### src/rtl/text_cursor_locate.sv
// Per-character text-cursor attribute for the VGA text path: tracks the
// character address and row scan through a frame and flags the cursor cell.
module text_cursor_locate #(
  parameter int ADDR_W = 16
) (
  input  logic              t_crt_clk,
  input  logic              h_reset,
  input  logic              c_shift_ld,
  input  logic              c_frame_start,
  input  logic              c_line_start,
  input  logic              c_line_end,
  input  logic              c_dis_en,
  input  logic [ADDR_W-1:0] c_start_addr,
  input  logic [ADDR_W-1:0] c_cur_loc,
  input  logic [4:0]        c_cr0a_b40,
  input  logic [4:0]        c_cr0b_b40,
  input  logic [4:0]        c_cr09_b40,
  input  logic [7:0]        c_cr13_offset,
  output logic              m_att_data_b32,
  output logic [4:0]        row_scan,
  output logic [ADDR_W-1:0] char_addr
);

  localparam logic [ADDR_W-1:0] ADDR_ONE = ADDR_W'(1);

  logic              m_att_q, m_att_d;
  logic [4:0]        row_scan_q, row_scan_d;
  logic [ADDR_W-1:0] char_addr_q, char_addr_d;
  logic [ADDR_W-1:0] row_base_q, row_base_d;
  logic [ADDR_W-1:0] cur_loc_q, cur_loc_d;
  logic [4:0]        cur_start_q, cur_start_d;
  logic [4:0]        cur_end_q, cur_end_d;

  logic              in_win_s;
  logic [ADDR_W-1:0] slot_addr_s;
  logic [ADDR_W-1:0] row_pitch_s;

  // Next-state logic; strobe priority is frame start > line end > line start/slot.
  always_comb begin
    m_att_d     = m_att_q;
    row_scan_d  = row_scan_q;
    char_addr_d = char_addr_q;
    row_base_d  = row_base_q;
    cur_loc_d   = cur_loc_q;
    cur_start_d = cur_start_q;
    cur_end_d   = cur_end_q;

    // An inverted start/end pair yields an empty window, i.e. no cursor.
    in_win_s    = (row_scan_q >= cur_start_q) && (row_scan_q <= cur_end_q);
    row_pitch_s = ADDR_W'({c_cr13_offset, 1'b0});
    // A slot coinciding with line start uses the freshly reloaded row base.
    if (c_line_start) begin
      slot_addr_s = row_base_q;
    end else begin
      slot_addr_s = char_addr_q;
    end

    if (c_frame_start) begin
      row_base_d  = c_start_addr;
      char_addr_d = c_start_addr;
      row_scan_d  = 5'd0;
      cur_loc_d   = c_cur_loc;
      cur_start_d = c_cr0a_b40;
      cur_end_d   = c_cr0b_b40;
    end else if (c_line_end) begin
      if (row_scan_q == c_cr09_b40) begin
        row_scan_d = 5'd0;
        row_base_d = row_base_q + row_pitch_s;
      end else if (row_scan_q == 5'd31) begin
        row_scan_d = 5'd31;
      end else begin
        row_scan_d = row_scan_q + 5'd1;
      end
    end else begin
      char_addr_d = slot_addr_s;
      if (c_shift_ld) begin
        m_att_d = c_dis_en & (slot_addr_s == cur_loc_q) & in_win_s;
        if (c_dis_en) begin
          char_addr_d = slot_addr_s + ADDR_ONE;
        end else begin
          char_addr_d = slot_addr_s;
        end
      end else begin
        m_att_d = m_att_q;
      end
    end
  end

  // State registers with synchronous reset.
  always_ff @(posedge t_crt_clk) begin
    if (h_reset) begin
      m_att_q     <= 1'b0;
      row_scan_q  <= 5'd0;
      char_addr_q <= '0;
      row_base_q  <= '0;
      cur_loc_q   <= '0;
      cur_start_q <= 5'd0;
      cur_end_q   <= 5'd0;
    end else begin
      m_att_q     <= m_att_d;
      row_scan_q  <= row_scan_d;
      char_addr_q <= char_addr_d;
      row_base_q  <= row_base_d;
      cur_loc_q   <= cur_loc_d;
      cur_start_q <= cur_start_d;
      cur_end_q   <= cur_end_d;
    end
  end

  assign m_att_data_b32 = m_att_q;
  assign row_scan       = row_scan_q;
  assign char_addr      = char_addr_q;

endmodule

### config.mk
export PLATFORM = asap7
export DESIGN_NAME = text_cursor_locate
export DESIGN_NICKNAME = d
export VERILOG_FILES = /design/src/rtl/text_cursor_locate.sv
export SDC_FILE = /design/constraint.sdc
export NUM_CORES = 1
export LEC_CHECK = 0
export BUFFER_PORTS_ARGS = -buffer_cell BUFx3_ASAP7_75t_R
export CAP_MARGIN = 20
export CORE_MARGIN = 2
export CORE_UTILIZATION = 50
export CORNER = BC
export CTS_BUF_LIST = BUFx8_ASAP7_75t_R BUFx16f_ASAP7_75t_R
export CTS_CLUSTER_DIAMETER = 15
export DETAILED_ROUTE_END_ITERATION = 7
export PLACE_DENSITY = 0.74
export REMOVE_ABC_BUFFERS = 1
export SETUP_SLACK_MARGIN = 50.0
export SLEW_MARGIN = 20
export SYNTH_ARGS = -nofsm -noshare
export SYNTH_HDL_FRONTEND = slang
export SYNTH_SLANG_ARGS = --single-unit
export TNS_END_PERCENT = 1
### constraint.sdc
# times in ps, capacitances in fF
create_clock -name t_crt_clk -period 280 [get_ports t_crt_clk]
set_clock_uncertainty 15 [all_clocks]
set_input_delay 14 -clock t_crt_clk [delete_from_list [all_inputs] [get_ports t_crt_clk]]
set_output_delay 14 -clock t_crt_clk [all_outputs]
set_load 1 [all_outputs]
==> results.json, run 1 <==
{
  "grt_max_degree": 48,
  "synth_cells": 508,
  "start_util_pct": 51.2,
  "path_buf_inv": 0,
  "gp_congestion": 0.584,
  "portBuffers": 83,
  "die_w_microns": 15.3,
  "drv_slew": 0,
  "yosys_warnings": 1,
  "setup.worst_path.class": "register to register",
  "antenna_cells": 0,
  "drcViolationCount": 0,
  "max_freq_ghz": 3.98,
  "drive_gt1_share_pct": 54.4,
  "ys_types": 38,
  "min-delay-start": "c_cr0a_b40[1]",
  "power_density_mw_per_mm2": 12000,
  "rsz0062_at_grt": "yes",
  "drtIter0Drc": 129,
  "place_ws_ps": 13.9,
  "ys_ff_latch": 64,
  "worstPathRequired_ps": 292,
  "core_sq_um": 124,
  "max_cap_violations": 0,
  "placed_cell_area_sq_um": 72.2,
  "hold_viol": 0,
  "grt_pass1_vias": 5134,
  "insertion_delay_ps": 41,
  "irDropWorstVdd_uv": 8730,
  "vias": 5453,
  "slowest_stage": "DFFHQNx1",
  "layout_common_cells": "BUFx2, BUFx3, DFFHQNx1",
  "min_path_type": "input port to register",
  "cts.path.max_buffers": 2,
  "arrival_ps": 264,
  "design.die.area_sq_um": 233,
  "final_common_cell": "BUFx2",
  "finalSetupViolations": 0,
  "worstSetupEndpointType": "register",
  "cts_tree": "built",
  "crit_fanout": 7,
  "stdcell_area_sq_um": 82.6,
  "syn_avg_cell_area_sq_um": 0.125,
  "wl_m2_microns": 559,
  "firstDrtPassIters": 4,
  "nets": 763,
  "io_pins": 84,
  "crit_family": "simple AND/OR/NAND/NOR gates",
  "dp_hpwl_microns": 1170,
  "cts_sinks": 64,
  "reg2reg_slack_ps": 29,
  "drtAntennaViolNets": 0,
  "die_y_microns": 15.3,
  "critical_path.cell_chain": "AND2x2 -> AO21x1 -> OR5x1 -> OR5x2 -> OR4x1 -> XNOR2x1 -> OAI22x1",
  "grt_pass1_wl_microns": 2430,
  "slew_headroom_pct": 69.7,
  "worstReg2RegStart": "row_base_q[1]$_SDFFE_PP0P_",
  "wl_m3_microns": 774,
  "status": "finished, final reports clean",
  "gr-usage-all-layers_pct": 8.09,
  "start_kind": "register",
  "setup_ws_ps": 28.7,
  "slowest_delay_ps": 44,
  "clockRootBuffer": "BUFx8",
  "cts_made_buffers": 9,
  "htreeDepth": 3,
  "startpoint": "row_base_q[1]$_SDFFE_PP0P_",
  "gr-total-overflow": 0,
  "totalWireLength_microns": 1570,
  "ys_seq_area_share_pct": 29.5,
  "min_period_over_period_pct": 89.7,
  "whs_path_depth": 4,
  "instances_no_fill": 786,
  "via_per_inst": 6.94,
  "place_inst": 660,
  "std_cell_rows": 41,
  "m4_length_microns": 147,
  "holdPathEnd": "cur_start_q[1]$_SDFFE_PP0P_",
  "fin_crit_ps": 251,
  "clk_pin_slew_ps": 11,
  "timing.rr.end": "char_addr[12]$_SDFFE_PP0P_",
  "tightestPinTransition_ps": 97.1,
  "wl_per_cell_microns": 1.99,
  "synth_area_sq_um": 63.4,
  "p_leak_nw": 53.5,
  "area_growth_pct": 30.4,
  "total_power_uw": 995,
  "r2r_cells": 7
}
## cells by family (layout without fill, tap and decap cells)
kind of cell,Yosys count,after routing,synth area share (%)
fa+ha+maj,5,5,1.15
flops,64,64,29.5
simple gates,155,155,22.2
buf+inv,83,279,7.09
compound gates,160,160,29.6
xor+xnor,41,41,10.5
## sequential cells by signal, indices dropped and copies added, names as in the netlist
register        flops
cur_start_q         5
char_addr          16
row_base_q         16
m_att_data_b32      1
row_scan            5
cur_loc_q          16
cur_end_q           5
## stage by stage
step	hold WS [ps]	utilization, %	setup TNS (ps)
after floorplan	-6.27	-	-30.6
after global placement	16.3	58.4	0
after detailed placement	16.4	58.4	0
after CTS	0.215	66.5	0
after global routing	0.00163	66.7	0
final	1.28	66.7	0
## layer usage
metal / track usage (%) / vias to the layer above / part of all wire [%]
M1: - / 2142 / -
M2: 16.0 / 2920 / 36
M3: 17.0 / 315 / 49
M4: 3.06 / 76 / 9.4
M5: 3.27 / 0 / 5.4
M6: 0 / 0 / 0
M7: 0 / - / 0
## tightest hold or removal path, delay by kind of cell
| family | cells | cell delay (ps) |
|---|---|---|
| buffers and inverters | 3 | 33 |
| AO/OA/AOI/OAI | 1 | 21 |
## worst max-delay path by stage
stage | endpoint | slack (ps) | cells past startpoint
final | char_addr[12]$_SDFFE_PP0P_ | 29 | 7
after global routing | char_addr[12]$_SDFFE_PP0P_ | 22 | 7
after CTS | char_addr[12]$_SDFFE_PP0P_ | 31 | 7
after detailed placement | row_base_q[10]$_SDFFE_PP0P_ | 14 | 8
after global placement | row_base_q[10]$_SDFFE_PP0P_ | 18 | 8
after floorplan | char_addr[0]$_SDFFE_PP0P_ | -9 | 5
## cell usage after synthesis
| cell type | count | area (sq um) |
|---|---|---|
| XNOR2x1 | 4 | 0.700 |
| AO21x2 | 1 | 0.102 |
| OA222x2 | 4 | 0.700 |
| OA31x2 | 1 | 0.219 |
| OR3x1 | 17 | 1.49 |
| BUFx2 | 25 | 1.82 |
| NAND3x1 | 2 | 0.321 |
| AOI211x1 | 5 | 0.875 |
| AO32x1 | 6 | 0.700 |
| INVx1 | 56 | 2.45 |
| FAx1 | 1 | 0.204 |
| XNOR2x2 | 31 | 4.97 |
| OAI22x1 | 16 | 2.33 |
| NAND2x1 | 55 | 4.81 |
| MAJx2 | 4 | 0.525 |
| AO21x1 | 32 | 2.80 |
| OAI21x1 | 9 | 1.05 |
| OR4x1 | 4 | 0.408 |
| NOR3x1 | 1 | 0.160 |
| AO33x2 | 1 | 0.146 |
| OR5x1 | 5 | 0.583 |
| AND2x2 | 28 | 2.45 |
| XOR2x2 | 6 | 0.962 |
| AND2x4 | 1 | 0.146 |
| OA21x2 | 27 | 2.76 |
| AO22x1 | 6 | 0.787 |
| AND5x1 | 1 | 0.117 |
| AOI21x1 | 7 | 0.816 |
| OA211x2 | 37 | 4.32 |
| AND3x1 | 7 | 0.612 |
| NOR2x1 | 18 | 1.57 |
| DFFHQNx1 | 64 | 18.7 |
| BUFx6f | 1 | 0.146 |
| OR2x2 | 16 | 1.40 |
| AOI22x1 | 2 | 0.292 |
| OA22x2 | 1 | 0.146 |
| INVx3 | 1 | 0.0729 |
| AO221x1 | 5 | 0.729 |
## report_power, final
part           internal, mW  switching [mW]  leakage (nW)
combinational         0.168           0.120          41.4
clock                 0.181           0.133          1.80
sequential            0.370          0.0242          10.3
## area by class of cell
| class | instances | area [sq um] |
|---|---|---|
| clock inverter | 4 | 0.233 |
| timing repair buffer | 207 | 16.6 |
| clock buffer | 11 | 1.92 |
| fill | 687 | 41.1 |
| tap | 82 | 2.39 |
| sequential | 64 | 18.7 |
| inverter | 57 | 2.54 |
| multi-input combinational | 361 | 40.2 |
## timing repair
action,in CTS,in global routing
gates resized for setup,1,0
hold buffers,100,5
endpoints found under the hold margin,63,5
pin swaps,7,0
setup buffers,6,0
endpoints found under the setup margin,21,21
Note: power is estimated with default switching activity, not from simulation.
==> run 2: changes to the inputs <==
- CORE_ASPECT_RATIO: default -> 1.1
==> run 2 against run 1 <==
Compared with the run above:
- flip-flop and latch count is the same
- clock-buffer cell count grew 2
- combinational power grew 2%
- routed wire length is 2.1% higher
- first-iteration DRC count is 16% higher
- total power increased by 8.0%
- die area hardly changed
- utilization up 1.5 points
- cell count increased by 2.3%
- non-clock buffer count is 13 higher
- setup slack gained 5.2 ps
==> results.json, run 2 (same netlist as run 1, synthesis figures left out) <==
{
  "portBuffers": 83,
  "io_pins": 84,
  "dp_hpwl_microns": 1170,
  "drtIter0Drc": 149,
  "drtAntennaViolNets": 0,
  "cts.path.max_buffers": 2,
  "nets": 776,
  "slew_headroom_pct": 70.7,
  "grt_pass1_wl_microns": 2510,
  "finalSetupViolations": 0,
  "gr-usage-all-layers_pct": 8.35,
  "cts_made_buffers": 9,
  "layout_common_cells": "BUFx2, BUFx3, DFFHQNx1",
  "status": "finished, final reports clean",
  "die_y_microns": 15.8,
  "max_cap_violations": 0,
  "worstSetupEndpointType": "register",
  "std_cell_rows": 43,
  "power_density_mw_per_mm2": 12700,
  "place_inst": 664,
  "drive_gt1_share_pct": 55.4,
  "tightestPinTransition_ps": 93.9,
  "die_w_microns": 14.7,
  "gr-total-overflow": 0,
  "p_leak_nw": 54.8,
  "clk_pin_slew_ps": 12,
  "multi_input_area_sq_um": 40.2,
  "via_per_inst": 6.77,
  "cts_sinks": 64,
  "grt_pass1_vias": 5253,
  "startpoint": "row_base_q[1]$_SDFFE_PP0P_",
  "worstReg2RegStart": "row_base_q[1]$_SDFFE_PP0P_",
  "wl_m2_microns": 540,
  "grt_max_degree": 40,
  "cts_tree": "built",
  "endpoint": "char_addr[12]$_SDFFE_PP0P_",
  "max_freq_ghz": 4.06,
  "antenna_cells": 0,
  "final_common_cell": "BUFx2",
  "wl_m3_microns": 807,
  "drcViolationCount": 0,
  "area_growth_pct": 33.0,
  "regArea_sq_um": 18.7,
  "irDropWorstVdd_uv": 7770,
  "whs_path_depth": 6,
  "final_core_util_pct": 68.2,
  "hold_viol": 0,
  "arrival_ps": 261,
  "instances_no_fill": 804,
  "timing.hold.ws_ps": 0.281,
  "m4_length_microns": 174,
  "core_sq_um": 124,
  "start_util_pct": 51.3,
  "total_power_mw": 1.07,
  "fin_crit_ps": 246,
  "gp_congestion": 0.584,
  "timing.rr.end": "char_addr[12]$_SDFFE_PP0P_",
  "setup.worst_path.class": "register to register",
  "insertion_delay_ps": 42,
  "htreeDepth": 3,
  "nFillCells": 650,
  "rsz0062_at_grt": "yes",
  "clockRootBuffer": "BUFx8",
  "worstPathRequired_ps": 294,
  "firstDrtPassIters": 4,
  "min_path_type": "input port to register",
  "vias": 5443,
  "r2r_cells": 7,
  "reg2reg_slack_ps": 34,
  "crit_fanout": 7,
  "design.die.area_sq_um": 233,
  "drv_slew": 0,
  "min_period_over_period_pct": 87.9,
  "start_kind": "register",
  "totalWireLength_microns": 1600,
  "wl_per_cell_microns": 1.99
}
[run 2: power by group]
| group | internal (mW) | switching (mW) |
|---|---|---|
| clock | 0.244 | 0.143 |
| combinational | 0.172 | 0.122 |
| sequential | 0.369 | 0.0240 |
[run 2: worst min-delay path by stage]
stage	startpoint	endpoint	slack, ps
6_report	c_shift_ld	m_att_data_b32$_SDFFE_PP0P_	0.3
5_1_grt	c_shift_ld	m_att_data_b32$_SDFFE_PP0P_	0.03
4_1_cts	c_cr0b_b40[1]	cur_end_q[1]$_SDFFE_PP0P_	0.02
3_5_place_dp	c_start_addr[13]	row_base_q[13]$_SDFFE_PP0P_	16
3_3_place_gp	c_start_addr[13]	row_base_q[13]$_SDFFE_PP0P_	16
2_1_floorplan	h_reset	char_addr[3]$_SDFFE_PP0P_	-6
[run 2: per-stage QoR]
step	setup TNS [ps]	setup slack, ps	cell area (sq um)
after detailed placement	0	15.8	72.4
after global placement	0	19.5	72.4
after global routing	0	28.6	84.3
final	0	33.9	84.3
after CTS	0	33.5	83.6
after floorplan	-30.6	-9.04	61.4
[run 2: cell type report]
| class | count | share of cell area (%) |
|---|---|---|
| Tap cell | 86 | 2.98 |
| Clock inverter | 3 | 0.225 |
| Inverter | 57 | 3.01 |
| Sequential cell | 64 | 22.2 |
| Multi-Input combinational cell | 361 | 47.7 |
| Clock buffer | 13 | 3.04 |
| Timing Repair Buffer | 220 | 20.9 |
[run 2: worst max-delay path: stages, from the launching register on]
cell and delay (ps):
DFFHQNx1 42, AND2x2 21, AO21x1 18, OR5x1 35, OR5x2 43, OR4x1 31
XNOR2x1 18, OAI22x1 10
[run 2: repair_timing]
action,4_1_cts,5_1_grt
endpoints found under the setup margin,22,22
hold buffers,109,9
hold endpoints to repair,63,9
setup buffers,6,0
pin swaps,8,4
resized for setup,1,1
[run 2: routing by layer]
| metal | part of all wire, % | GRT usage (%) |
|---|---|---|
| M7 | 0 | 0 |
| M6 | 0 | 0 |
| M5 | 4.8 | 3.09 |
| M4 | 11 | 3.50 |
| M3 | 50 | 17.3 |
| M2 | 34 | 16.7 |
